**src/rtl/apb_spi_pkg.sv**
```systemverilog
// Shared types for the APB initiator that drives the SPI register block:
// APB phase encodings, SPI register addresses and the queued command word.
package apb_spi_pkg;

    typedef enum logic [1:0] {
        APB_IDLE   = 2'b00,
        APB_SETUP  = 2'b01,
        APB_ACCESS = 2'b10
    } apb_state_t;

    localparam logic [2:0] ADDR_CR1 = 3'd0;
    localparam logic [2:0] ADDR_CR2 = 3'd1;
    localparam logic [2:0] ADDR_BR  = 3'd2;
    localparam logic [2:0] ADDR_SR  = 3'd3;
    localparam logic [2:0] ADDR_DR  = 3'd5;

    typedef struct packed {
        logic       write;
        logic [2:0] addr;
        logic [7:0] wdata;
    } apb_cmd_t;

    localparam int CMD_W = $bits(apb_cmd_t);

endpackage

```
**src/rtl/apb_cmd_fifo.sv**
```systemverilog
// Command queue in front of the APB sequencer. Head entry is visible
// combinationally so the sequencer can load it on the same edge it pops.
module apb_cmd_fifo
    import apb_spi_pkg::*;
#(
    parameter int CMD_DEPTH = 4
) (
    input  logic             clk,
    input  logic             rst_n,
    input  logic             push_i,
    input  logic [CMD_W-1:0] push_data_i,
    input  logic             pop_i,
    output logic [CMD_W-1:0] pop_data_o,
    output logic             full_o,
    output logic             empty_o
);

    localparam int AW = $clog2(CMD_DEPTH);

    logic [AW:0]      wr_ptr_q, wr_ptr_d;
    logic [AW:0]      rd_ptr_q, rd_ptr_d;
    logic [CMD_W-1:0] mem_q [CMD_DEPTH];
    logic [CMD_W-1:0] mem_d [CMD_DEPTH];
    logic             do_push;
    logic             do_pop;

    // Extra pointer bit tells full from empty when the indices coincide.
    assign full_o  = (wr_ptr_q[AW] != rd_ptr_q[AW]) &&
                     (wr_ptr_q[AW-1:0] == rd_ptr_q[AW-1:0]);
    assign empty_o = (wr_ptr_q == rd_ptr_q);

    assign do_push    = push_i && !full_o;
    assign do_pop     = pop_i && !empty_o;
    assign pop_data_o = mem_q[rd_ptr_q[AW-1:0]];

    always_comb begin
        wr_ptr_d = wr_ptr_q + {{AW{1'b0}}, do_push};
        rd_ptr_d = rd_ptr_q + {{AW{1'b0}}, do_pop};
        mem_d    = mem_q;
        if (do_push) begin
            mem_d[wr_ptr_q[AW-1:0]] = push_data_i;
        end
    end

    always_ff @(posedge clk or negedge rst_n) begin
        if (!rst_n) begin
            wr_ptr_q <= '0;
            rd_ptr_q <= '0;
        end else begin
            wr_ptr_q <= wr_ptr_d;
            rd_ptr_q <= rd_ptr_d;
        end
    end

    // Storage carries no reset; an entry is only read after it was written.
    always_ff @(posedge clk) begin
        mem_q <= mem_d;
    end

endmodule

```
**src/rtl/apb_master_bridge.sv**
```systemverilog
// APB initiator for the SPI register block: queues commands, runs SETUP/ACCESS
// and pulses a response per transfer. Optional ACCESS timeout: APB_MASTER_TIMEOUT_EN.
module apb_master_bridge
    import apb_spi_pkg::*;
#(
    parameter int CMD_DEPTH      = 4,
    parameter int TIMEOUT_CYCLES = 16
) (
    input  logic       PCLK,
    input  logic       PRESET_n,
    input  logic       cmd_valid_i,
    output logic       cmd_ready_o,
    input  logic       cmd_write_i,
    input  logic [2:0] cmd_addr_i,
    input  logic [7:0] cmd_wdata_i,
    output logic       rsp_valid_o,
    output logic [7:0] rsp_rdata_o,
    output logic       rsp_err_o,
    output logic       busy_o,
    output logic       PSEL_o,
    output logic       PENABLE_o,
    output logic       PWRITE_o,
    output logic [2:0] PADDR_o,
    output logic [7:0] PWDATA_o,
    input  logic       PREADY_i,
    input  logic [7:0] PRDATA_i,
    input  logic       PSLVERR_i
);

    if (CMD_DEPTH < 2 || (CMD_DEPTH & (CMD_DEPTH - 1)) != 0 || TIMEOUT_CYCLES < 1) begin : g_bad_params
        $error("apb_master_bridge: CMD_DEPTH must be a power of two >= 2 and TIMEOUT_CYCLES >= 1");
    end

    apb_state_t       state_q, state_d;
    apb_cmd_t         push_cmd;
    apb_cmd_t         head;
    logic [CMD_W-1:0] fifo_head;
    logic             fifo_full;
    logic             fifo_empty;
    logic             fifo_pop;
    logic             xfer_timeout;
    logic             xfer_done;

    logic       psel_q, psel_d;
    logic       penable_q, penable_d;
    logic       pwrite_q, pwrite_d;
    logic [2:0] paddr_q, paddr_d;
    logic [7:0] pwdata_q, pwdata_d;
    logic       rsp_valid_q, rsp_valid_d;
    logic [7:0] rsp_rdata_q, rsp_rdata_d;
    logic       rsp_err_q, rsp_err_d;

    assign push_cmd = '{write: cmd_write_i, addr: cmd_addr_i, wdata: cmd_wdata_i};
    assign head     = apb_cmd_t'(fifo_head);

    apb_cmd_fifo #(
        .CMD_DEPTH(CMD_DEPTH)
    ) u_cmd_fifo (
        .clk        (PCLK),
        .rst_n      (PRESET_n),
        .push_i     (cmd_valid_i),
        .push_data_i(push_cmd),
        .pop_i      (fifo_pop),
        .pop_data_o (fifo_head),
        .full_o     (fifo_full),
        .empty_o    (fifo_empty)
    );

`ifdef APB_MASTER_TIMEOUT_EN
    localparam int TW = $clog2(TIMEOUT_CYCLES + 1);

    logic [TW-1:0] to_cnt_q, to_cnt_d;

    // Counts ACCESS cycles of the current transfer; the last allowed cycle aborts.
    always_comb begin
        to_cnt_d = to_cnt_q;
        if (state_q == APB_SETUP) begin
            to_cnt_d = '0;
        end else if (state_q == APB_ACCESS) begin
            to_cnt_d = to_cnt_q + 1'b1;
        end
    end

    always_ff @(posedge PCLK or negedge PRESET_n) begin
        if (!PRESET_n) begin
            to_cnt_q <= '0;
        end else begin
            to_cnt_q <= to_cnt_d;
        end
    end

    assign xfer_timeout = (state_q == APB_ACCESS) && !PREADY_i &&
                          (to_cnt_q == TW'(TIMEOUT_CYCLES - 1));
`else
    assign xfer_timeout = 1'b0;
`endif

    assign xfer_done = (state_q == APB_ACCESS) && (PREADY_i || xfer_timeout);

    always_ff @(posedge PCLK or negedge PRESET_n) begin
        if (!PRESET_n) begin
            state_q     <= APB_IDLE;
            psel_q      <= 1'b0;
            penable_q   <= 1'b0;
            pwrite_q    <= 1'b0;
            paddr_q     <= '0;
            pwdata_q    <= '0;
            rsp_valid_q <= 1'b0;
            rsp_rdata_q <= '0;
            rsp_err_q   <= 1'b0;
        end else begin
            state_q     <= state_d;
            psel_q      <= psel_d;
            penable_q   <= penable_d;
            pwrite_q    <= pwrite_d;
            paddr_q     <= paddr_d;
            pwdata_q    <= pwdata_d;
            rsp_valid_q <= rsp_valid_d;
            rsp_rdata_q <= rsp_rdata_d;
            rsp_err_q   <= rsp_err_d;
        end
    end

    // A completing transfer with more work queued goes straight to SETUP.
    always_comb begin
        state_d  = state_q;
        fifo_pop = 1'b0;
        case (state_q)
            APB_IDLE: begin
                if (!fifo_empty) begin
                    state_d  = APB_SETUP;
                    fifo_pop = 1'b1;
                end
            end
            APB_SETUP: begin
                state_d = APB_ACCESS;
            end
            APB_ACCESS: begin
                if (xfer_done) begin
                    if (!fifo_empty) begin
                        state_d  = APB_SETUP;
                        fifo_pop = 1'b1;
                    end else begin
                        state_d = APB_IDLE;
                    end
                end
            end
            default: begin
                state_d = APB_IDLE;
            end
        endcase
    end

    always_comb begin
        psel_d      = psel_q;
        penable_d   = penable_q;
        pwrite_d    = pwrite_q;
        paddr_d     = paddr_q;
        pwdata_d    = pwdata_q;
        rsp_valid_d = 1'b0;
        rsp_rdata_d = rsp_rdata_q;
        rsp_err_d   = rsp_err_q;

        if (state_q == APB_SETUP) begin
            penable_d = 1'b1;
        end

        if (xfer_done) begin
            rsp_valid_d = 1'b1;
            rsp_rdata_d = (pwrite_q || xfer_timeout) ? 8'h00 : PRDATA_i;
            rsp_err_d   = PSLVERR_i || xfer_timeout;
            psel_d      = 1'b0;
            penable_d   = 1'b0;
        end

        // Loading a new command overrides the completion drop so PSEL stays high.
        if (fifo_pop) begin
            psel_d    = 1'b1;
            penable_d = 1'b0;
            pwrite_d  = head.write;
            paddr_d   = head.addr;
            pwdata_d  = head.write ? head.wdata : 8'h00;
        end
    end

    assign cmd_ready_o = !fifo_full;
    assign busy_o      = !fifo_empty || (state_q != APB_IDLE);
    assign PSEL_o      = psel_q;
    assign PENABLE_o   = penable_q;
    assign PWRITE_o    = pwrite_q;
    assign PADDR_o     = paddr_q;
    assign PWDATA_o    = pwdata_q;
    assign rsp_valid_o = rsp_valid_q;
    assign rsp_rdata_o = rsp_rdata_q;
    assign rsp_err_o   = rsp_err_q;

endmodule

```
**config.mk**
```make
export PLATFORM = ihp-sg13g2
export DESIGN_NAME = apb_master_bridge
export DESIGN_NICKNAME = d
export VERILOG_FILES = /design/src/rtl/apb_spi_pkg.sv /design/src/rtl/apb_cmd_fifo.sv /design/src/rtl/apb_master_bridge.sv
export SDC_FILE = /design/constraint.sdc
export NUM_CORES = 1
export LEC_CHECK = 0
export ABC_CLOCK_PERIOD_IN_PS = 1500
export BUFFER_PORTS_ARGS = -buffer_cell sg13g2_buf_2
export CORE_MARGIN = 35
export CORE_UTILIZATION = 46
export CTS_BUF_LIST = sg13g2_buf_16
export CTS_CLUSTER_DIAMETER = 60
export DETAILED_ROUTE_END_ITERATION = 16
export MAX_ROUTING_LAYER = Metal4
export PLACE_DENSITY_LB_ADDON = 0.08
export SLEW_MARGIN = 20
export SYNTH_ARGS = -nofsm -noshare
export SYNTH_HDL_FRONTEND = slang
export SYNTH_HIERARCHICAL = 1
export SYNTH_SLANG_ARGS = --single-unit
```
**constraint.sdc**
```tcl
create_clock -name PCLK -period 1.5 [get_ports PCLK]
set_input_delay 0 -clock PCLK [delete_from_list [all_inputs] [get_ports PCLK]]
set_output_delay 0 -clock PCLK [all_outputs]
set_load 0.02 [all_outputs]
```
==> results of run 1 <==
final timing paths:
check                                         end  cells after the start  slack, ps                    from
min in group asynchronous          rsp_rdata_o[5]                      2        380                PRESET_n
hold reg to reg                    rsp_rdata_o[2]                      2        280          rsp_rdata_o[2]
setup reg to reg                      PWDATA_o[5]                      6        180  u_cmd_fifo/rd_ptr_q[0]
hold / removal               u_cmd_fifo/mem_q[28]                      2         20          cmd_wdata_i[4]
setup / recovery                      PWDATA_o[5]                      6        180  u_cmd_fifo/rd_ptr_q[0]
max in group asynchronous  u_cmd_fifo/wr_ptr_q[0]                      3        830                PRESET_n
final cells by class:
class,count,share of cell area [%]
flip-flops and latches,80,46.7
multi-input cells,148,27.5
tie cells,48,4.15
clock buffers,17,9.19
repair buffers,96,11.7
inverters,6,0.735
per-stage QoR:
stage               instances  cell area [um^2]  hold slack [ps]  utilization [%]  setup slack [ps]
floorplan                 293              6830             97.0                -               256
global placement          359              7310              177             54.4               138
detailed placement        359              7310              184             54.4               151
CTS                       393              8360             2.77             62.2               148
global route              395              8390             6.78             62.4              67.1
finish                    395              8390             15.1             62.4               179
registers in the layout (all words and copies together) (netlist names):
name and cells:
PWDATA_o 8, PWRITE_o 1, rsp_err_o 1, PSEL_o 1, rsp_valid_o 1, u_cmd_fifo/mem_q 48
rsp_rdata_o 8, u_cmd_fifo/rd_ptr_q 3, PADDR_o 3, u_cmd_fifo/wr_ptr_q 3, state_q 2, PENABLE_o 1
Yosys cell counts, types with 2 or more instances:
| master | count | share of area, % |
|---|---|---|
| dfrbpq_1 | 80 | 60 |
| mux2_1 | 61 | 17 |
| mux4_1 | 12 | 7.0 |
| o21ai_1 | 12 | 1.7 |
| nand2_1 | 11 | 1.2 |
| nor2_1 | 10 | 1.1 |
| and2_1 | 8 | 1.1 |
| nand2b_1 | 8 | 1.1 |
| xor2_1 | 7 | 1.6 |
| inv_1 | 5 | 0.42 |
| buf_2 | 4 | 0.56 |
| buf_8 | 3 | 1.1 |
| nand3b_1 | 3 | 0.59 |
| nor3_1 | 3 | 0.42 |
| a21o_1 | 2 | 0.39 |
| a21oi_1 | 2 | 0.28 |
| buf_4 | 2 | 0.45 |
| nor3_2 | 2 | 0.50 |
| xnor2_1 | 2 | 0.45 |
report_power, final:
| group | switching [mW] | total (mW) | internal (mW) |
|---|---|---|---|
| Clock | 0.648 | 2.28 | 1.63 |
| Combinational | 1.21 | 2.87 | 1.66 |
| Sequential | 0.370 | 4.72 | 4.35 |
worst reg2reg max path, delay by kind of cell, from the launching register on:
family | cells | stage delay (ps)
simple gates | 2 | 350
flops | 1 | 250
buf+inv | 2 | 220
mux | 1 | 200
xor+xnor | 1 | 190
layer usage:
metal | vias to the layer above | global-route usage (%)
Metal5 | - | -
Metal4 | 0 | 0
Metal3 | 10 | 7.62
Metal2 | 963 | 9.72
Metal1 | 1199 | -
cell families after synthesis:
logic type,after synthesis,synth area share (%)
flip-flops,80,60.4
multiplexers,74,24.4
AND/OR/NAND/NOR,49,6.85
buffers and inverters,17,3.86
AO/OA/AOI/OAI,16,2.35
XOR/XNOR,9,2.01
other,1,0.112
==> results.py, run 1 <==
metrics = {
    "min_path": {
        "hold_path.class": "in -> reg",
    },
    "die": {
        "die_h_um": 189,
        "core_mm2": 0.0134,
        "initial_core_util_pct": 48.3,
        "num_rows": 30,
        "pin_count": 51,
        "die_x_um": 189,
        "nWellTaps": 0,
        "die-area_mm2": 0.0356,
    },
    "yosys": {
        "synth_cell_types": 28,
        "ys_warn_count": 4,
        "synthesis.area_mm2": 0.00649,
        "ys_ff_latch": 80,
        "syn_inst": 246,
        "synth-seq-area-share_pct": 60.4,
        "ys.flop_type": "dfrbpq_1",
        "synth_area_per_cell_um2": 26.4,
    },
    "detailed_routing": {
        "vias": 2172,
        "dr.pass1.iters": 4,
        "ant_nets": 0,
        "wl_metal2_mm": 5.80,
        "drt_iter0_drc": 55,
        "wl_per_cell_um": 28.3,
        "wirelength_mm": 11.2,
        "top_layer": "Metal4",
        "vias_per_cell": 5.50,
        "drc": 0,
        "metal3_length_mm": 5.34,
        "wl_metal4_um": 30,
    },
    "sta": {
        "finalSetupViolations": 0,
        "drv_fanout": 1,
        "rsz0062_at_grt": "no",
        "setup_tns_ps": 0,
        "hold_violations": 0,
        "tightest_slew_ps": 374,
        "finalMaxSlewViolations": 0,
        "skew_ps": 6.66,
        "fmax_mhz": 757,
        "period_share_pct": 88.1,
        "slew_headroom_pct": 85.1,
        "final.min_clock_period_ps": 1320,
    },
    "run_status": {
        "failed_checks": "max-fanout violations",
        "outcome": "finished, violations left",
    },
    "finish": {
        "final_common_cell": "dfrbpq_1",
        "layout_common_cells": "dfrbpq_1 (80), mux2_1 (61), buf_2 (53), tiehi (48), buf_1 (23)",
        "drive_above_1_share_pct": 19.2,
        "multi_input_area_mm2": 0.00231,
        "synthToLayoutAreaGrowth_pct": 29.4,
        "n_fill_cell": 639,
        "regArea_mm2": 0.00392,
        "fin_nets": 422,
        "diodes": 0,
    },
    "place": {
        "place_hpwl_mm": 8.68,
        "portBuffers": 50,
        "gp_congestion": 0.637,
    },
    "critical_path": {
        "cp.arrival_ps": 1410,
        "cp_num_buf_inv": 2,
        "cp.required_ps": 1590,
        "slowest_delay_ps": 270,
        "endpoint_kind": "register",
        "crit_type": "reg -> reg",
        "startpoint_type": "register",
        "worstPathCellList": "xor2_1, nor3_1, or3_1, inv_16, buf_1, mux2_1",
        "crit_slowest_cell": "or3_1",
        "crit_family": "simple AND/OR/NAND/NOR gates",
        "critPathMaxFanout": 7,
    },
    "clock_network": {
        "clkSlewWorstSetupHoldPaths_ps": 20,
        "clock-root-buffer": "buf_16",
        "clk_path_buf_depth": 2,
        "cts_tree": "done",
        "clkSinkCount": 80,
        "worstSkewPairLatency_ps": 210,
        "h-tree-depth": 4,
        "cts-resized-gates": 0,
        "cts_hold_buf": 17,
        "post-cts-setup-buffers": 0,
        "cts_made_buffers": 17,
    },
    "power_and_ir_drop": {
        "ir_worst_vdd_uv": 19100,
        "p_per_area_mw_per_mm2": 1180,
        "power_mw": 9.87,
        "p_leak_nw": 386,
    },
    "global_routing": {
        "grt_usage_pct": 5.92,
        "grt_pass1_vias": 2430,
        "grt_max_degree": 17,
        "antenna_found_initial": 0,
        "overflow": 0,
        "grt_pass1_wl_mm": 17.0,
    },
    "flow_run": {
        "cap_violations": 0,
    },
}
No activity file was read; power rests on OpenSTA's default activity.
==> run 2, diff against run 1 <==
--- a/config.mk
+++ b/config.mk
@@ -5,7 +5,7 @@
 export SDC_FILE = /design/constraint.sdc
 export NUM_CORES = 1
 export LEC_CHECK = 0
-export ABC_CLOCK_PERIOD_IN_PS = 1500
+export ABC_CLOCK_PERIOD_IN_PS = 1400
 export BUFFER_PORTS_ARGS = -buffer_cell sg13g2_buf_2
 export CORE_MARGIN = 35
 export CORE_UTILIZATION = 46
==> constraint.sdc (replaced) <==
create_clock -name PCLK -period 1.4 [get_ports PCLK]
set_input_delay 0 -clock PCLK [delete_from_list [all_inputs] [get_ports PCLK]]
set_output_delay 0 -clock PCLK [all_outputs]
set_load 0.02 [all_outputs]
==> run 2 against run 1 <==
Net effect:
- the run still ends with max-fanout violations unresolved
- core utilization up 0.26 points
- via count up 1.8%
- die area unchanged
- non-clock buffer count increased by 2
- setup slack got worse by 59 ps
- clock-buffer cell count did not move
- flip-flop and latch count unchanged
- sequential power is 7.2% higher
- largest power group unchanged
- critical endpoint is now u_cmd_fifo/mem_q[25]
==> results.py, run 2 (synthesized netlist as in run 1, its figures left out) <==
metrics = {
    "detailed_routing": {
        "dr.pass1.iters": 4,
        "drc": 0,
        "wl_metal2_mm": 5.97,
        "metal3_length_mm": 5.33,
        "wl_per_cell_um": 28.8,
        "vias": 2212,
        "wirelength_mm": 11.4,
        "ant_nets": 0,
        "wl_metal4_um": 129,
        "drt_iter0_drc": 59,
        "vias_per_cell": 5.57,
    },
    "finish": {
        "final_common_cell": "dfrbpq_1",
        "n_fill_cell": 637,
        "multi_input_area_mm2": 0.00231,
        "drive_above_1_share_pct": 19.6,
        "regArea_mm2": 0.00392,
        "diodes": 0,
        "synthToLayoutAreaGrowth_pct": 29.9,
        "largest_register": "u_cmd_fifo/mem_q",
        "largest_reg_flops": 48,
        "fin_nets": 424,
        "layout_common_cells": "dfrbpq_1 (80), mux2_1 (61), buf_2 (52), tiehi (48), buf_1 (24)",
        "postLayoutCoreUtil_pct": 62.7,
    },
    "clock_network": {
        "clkSinkCount": 80,
        "post-cts-setup-buffers": 0,
        "clock-root-buffer": "buf_16",
        "cts_made_buffers": 17,
        "worstSkewPairLatency_ps": 210,
        "cts_tree": "done",
        "clkSlewWorstSetupHoldPaths_ps": 20,
        "h-tree-depth": 4,
        "cts-resized-gates": 0,
        "clk_path_buf_depth": 2,
    },
    "critical_path": {
        "critPathMaxFanout": 6,
        "reg2reg_depth": 5,
        "crit_path_frequent_cell": "nor3_2",
        "startpoint": "u_cmd_fifo/rd_ptr_q[2]",
        "cp.required_ps": 1490,
        "cp_num_buf_inv": 1,
        "ff2ff_setup_slack_ps": 120,
        "endpoint_kind": "register",
        "crit_cells": 5,
        "startpoint_type": "register",
        "cp.arrival_ps": 1370,
        "worstSetupEndpoint": "u_cmd_fifo/mem_q[25]",
        "crit_slowest_cell": "nor3_2",
        "worstPathCellList": "xnor2_1, nor3_2, nor3_2, buf_8, mux2_1",
        "worstReg2RegEnd": "u_cmd_fifo/mem_q[25]",
        "crit_family": "simple AND/OR/NAND/NOR gates",
        "crit_type": "reg -> reg",
        "slowest_delay_ps": 250,
        "regToRegStartpoint": "u_cmd_fifo/rd_ptr_q[2]",
    },
    "place": {
        "place_ws_ps": 94.2,
        "portBuffers": 50,
        "gp_congestion": 0.639,
        "place_hpwl_mm": 8.75,
    },
    "die": {
        "core_mm2": 0.0134,
        "num_rows": 30,
        "die_h_um": 189,
        "die_x_um": 189,
        "nWellTaps": 0,
        "die-area_mm2": 0.0356,
        "initial_core_util_pct": 48.3,
        "pin_count": 51,
    },
    "power_and_ir_drop": {
        "power_mw": 10.7,
        "p_per_area_mw_per_mm2": 1270,
        "p_leak_nw": 384,
        "ir_worst_vdd_uv": 13900,
    },
    "sta": {
        "hold_ws_ps": 9.04,
        "slew_headroom_pct": 83.8,
        "skew_ps": 4.13,
        "setup_tns_ps": 0,
        "tightest_slew_ps": 406,
        "finalSetupViolations": 0,
        "drv_fanout": 1,
        "rsz0062_at_grt": "no",
        "finalMaxSlewViolations": 0,
        "final.min_clock_period_ps": 1280,
        "hold_violations": 0,
        "fmax_mhz": 781,
        "setup_ws_ps": 120,
        "period_share_pct": 91.4,
    },
    "run_status": {
        "failed_checks": "max-fanout violations",
        "outcome": "finished, violations left",
    },
    "global_routing": {
        "grt_usage_pct": 6.12,
        "grt_pass1_vias": 2539,
        "grt_pass1_wl_mm": 17.6,
        "antenna_found_initial": 0,
        "grt_max_degree": 17,
        "overflow": 0,
    },
    "min_path": {
        "hold_path.class": "in -> reg",
    },
    "flow_run": {
        "cap_violations": 0,
    },
}
==> run 2: final cells by class <==
type                            instances  share of cell area [%]
Tie cell                               48                    4.13
Clock buffer                           17                    9.15
Multi-Input combinational cell        148                    27.4
Sequential cell                        80                    46.5
Inverter                                6                   0.732
Timing Repair Buffer                   98                    12.1
==> run 2: routing by layer <==
layer | GRT usage (%) | vias up | share of wire, %
Metal3 | 7.46 | 19 | 47
Metal1 | - | 1201 | -
Metal5 | - | - | 0
Metal2 | 10.6 | 992 | 52
Metal4 | 0 | 0 | 1.1
==> run 2: worst register-to-register path, stage delays in order (launching register included) <==
cell	delay, ps
dfrbpq_1	240
xnor2_1	230
nor3_2	120
nor3_2	250
buf_8	160
mux2_1	160
==> run 2: worst min-delay path by stage <==
| stage | end | start | slack (ps) | cells past startpoint |
|---|---|---|---|---|
| 3_3_place_gp | rsp_rdata_o[4] | PRDATA_i[4] | 180 | 3 |
| 3_5_place_dp | rsp_rdata_o[2] | PRDATA_i[2] | 180 | 3 |
| 2_1_floorplan | PADDR_o[0] | PRESET_n | 100 | 0 |
| 5_1_grt | u_cmd_fifo/mem_q[32] | cmd_addr_i[0] | 5 | 2 |
| 4_1_cts | u_cmd_fifo/mem_q[37] | cmd_wdata_i[1] | 0.2 | 2 |
| 6_report | u_cmd_fifo/mem_q[8] | cmd_addr_i[0] | 9 | 2 |
==> run 2: report_power, final <==
part	switching, mW	internal [mW]
Clock	0.711	1.75
Combinational	1.32	1.83
Sequential	0.399	4.66
Total	2.43	8.23
==> run 2: timing repair <==
action                                  4_1_cts  5_1_grt
hold buffers                                 18        0
hold endpoints to repair                     28        0
endpoints found under the setup margin        0        2
==> run 2: stage by stage <==
| stage | instances | instance area (um^2) |
|---|---|---|
| finish | 397 | 8430 |
| global route | 397 | 8430 |
| CTS | 397 | 8430 |
| detailed placement | 362 | 7360 |
| global placement | 362 | 7360 |
| floorplan | 293 | 6830 |
==> run 3, diff against run 2 <==
--- a/config.mk
+++ b/config.mk
@@ -8,7 +8,7 @@
 export ABC_CLOCK_PERIOD_IN_PS = 1400
 export BUFFER_PORTS_ARGS = -buffer_cell sg13g2_buf_2
 export CORE_MARGIN = 35
-export CORE_UTILIZATION = 46
+export CORE_UTILIZATION = 57
 export CTS_BUF_LIST = sg13g2_buf_16
 export CTS_CLUSTER_DIAMETER = 60
 export DETAILED_ROUTE_END_ITERATION = 16
==> run 3 against run 2 <==
Net effect:
- the run still ends with max-fanout violations unresolved
- wire length rose by 3.2%
- global-route usage is 1.0 points higher
- sequential power hardly changed
- critical path type unchanged
- largest power group unchanged
- die area is 12% lower
==> results.py, run 3 (synthesized netlist as in run 1, its figures left out) <==
metrics = {
    "min_path": {
        "hold_path.class": "in -> reg",
    },
    "critical_path": {
        "endpoint_kind": "register",
        "critPathMaxFanout": 8,
        "cp.required_ps": 1490,
        "cp.arrival_ps": 1380,
        "crit_type": "reg -> reg",
        "startpoint_type": "register",
    },
    "die": {
        "initial_core_util_pct": 59.7,
        "die_h_um": 177,
        "die_x_um": 177,
        "die-area_mm2": 0.0312,
        "core_mm2": 0.0109,
        "num_rows": 27,
        "nWellTaps": 0,
        "pin_count": 51,
    },
    "sta": {
        "period_share_pct": 92.6,
        "slew_headroom_pct": 88.6,
        "drv_fanout": 1,
        "fmax_mhz": 771,
        "hold_violations": 0,
        "skew_ps": 12.7,
        "final.min_clock_period_ps": 1300,
        "tightest_slew_ps": 286,
        "finalMaxSlewViolations": 0,
        "finalSetupViolations": 0,
        "setup_tns_ps": 0,
        "rsz0062_at_grt": "no",
    },
    "clock_network": {
        "cts-resized-gates": 0,
        "cts_made_buffers": 17,
        "clkSlewWorstSetupHoldPaths_ps": 20,
        "worstSkewPairLatency_ps": 210,
        "clkSinkCount": 80,
        "clk_path_buf_depth": 2,
        "cts_tree": "done",
        "clock-root-buffer": "buf_16",
        "h-tree-depth": 4,
    },
    "finish": {
        "fin_nets": 429,
        "largest_register": "u_cmd_fifo/mem_q",
        "final_common_cell": "dfrbpq_1",
        "drive_above_1_share_pct": 18.9,
        "final_area_mm2": 0.00844,
        "synthToLayoutAreaGrowth_pct": 30.1,
        "layout_common_cells": "dfrbpq_1 (80), mux2_1 (61), buf_2 (52), tiehi (48), buf_1 (30)",
        "diodes": 0,
        "largest_reg_flops": 48,
    },
    "detailed_routing": {
        "dr.pass1.iters": 4,
        "drc": 0,
        "wl_per_cell_um": 29.3,
        "vias": 2299,
        "ant_nets": 0,
        "vias_per_cell": 5.72,
        "drt_iter0_drc": 72,
        "wirelength_mm": 11.8,
    },
    "power_and_ir_drop": {
        "power_mw": 10.7,
        "p_leak_nw": 228,
        "ir_worst_vdd_uv": 14700,
        "p_per_area_mw_per_mm2": 1270,
    },
    "place": {
        "portBuffers": 50,
        "gp_congestion": 0.598,
        "post_dp_cell_area_mm2": 0.00736,
        "place_hpwl_mm": 8.76,
    },
    "run_status": {
        "failed_checks": "max-fanout violations",
        "outcome": "finished, violations left",
    },
    "global_routing": {
        "grt_pass1_wl_mm": 18.0,
        "grt_pass1_vias": 2552,
        "antenna_found_initial": 0,
        "grt_usage_pct": 7.14,
        "overflow": 0,
        "grt_max_degree": 17,
    },
    "flow_run": {
        "cap_violations": 0,
    },
}
-- run 3: final timing paths --
path                                             start                endpoint  slack (ps)  cells past startpoint
worst min-delay path                    cmd_wdata_i[5]     u_cmd_fifo/mem_q[5]          10                      2
worst max-delay path            u_cmd_fifo/rd_ptr_q[2]    u_cmd_fifo/mem_q[21]         100                      5
max in group asynchronous                     PRESET_n  u_cmd_fifo/wr_ptr_q[2]         560                      4
worst min register to register          rsp_rdata_o[4]          rsp_rdata_o[4]         290                      2
min in group asynchronous                     PRESET_n          rsp_rdata_o[3]         380                      2
worst max register to register  u_cmd_fifo/rd_ptr_q[2]    u_cmd_fifo/mem_q[21]         100                      5
-- run 3: power breakdown --
part           internal [mW]  switching, mW
Combinational           1.81           1.39
Clock                   1.75          0.704
Sequential              4.66          0.405
-- run 3: critical path, cell delays in order, from the launching register on --
cell and delay, ps:
dfrbpq_1 240, xnor2_1 240, nor2_1 80, a21oi_1 110, buf_1 280, mux2_1 230
-- run 3: area by class of cell --
cell class	count	area [um^2]
Inverter	6	61.7
Clock buffer	17	771
Tie cell	48	348
Multi-Input combinational cell	148	2310
Fill cell	400	2430
Timing Repair Buffer	103	1030
Sequential cell	80	3920
-- run 3: what timing repair did --
| item | in CTS | in global routing |
|---|---|---|
| hold buffers | 18 | 1 |
| setup buffers | 0 | 0 |
| hold endpoints to repair | 31 | 1 |
-- run 3: per-stage QoR --
stage                     setup slack (ps)  hold WS [ps]  utilization, %  cells
after floorplan                        156          97.0               -    293
after global placement                 135           175            67.7    366
after detailed placement               109           181            67.7    366
after CTS                             92.5         0.378            77.5    401
after global routing                  16.7          9.70            77.6    402
final                                  104          11.9            77.6    402
-- run 3: routing by layer --
| metal | vias to the layer above | GRT usage [%] | wire length [um] |
|---|---|---|---|
| Metal1 | 1218 | - | - |
| Metal2 | 1068 | 12.8 | 6550 |
| Metal3 | 13 | 8.32 | 5180 |
| Metal4 | 0 | 0 | 64 |
| Metal5 | - | - | 0 |
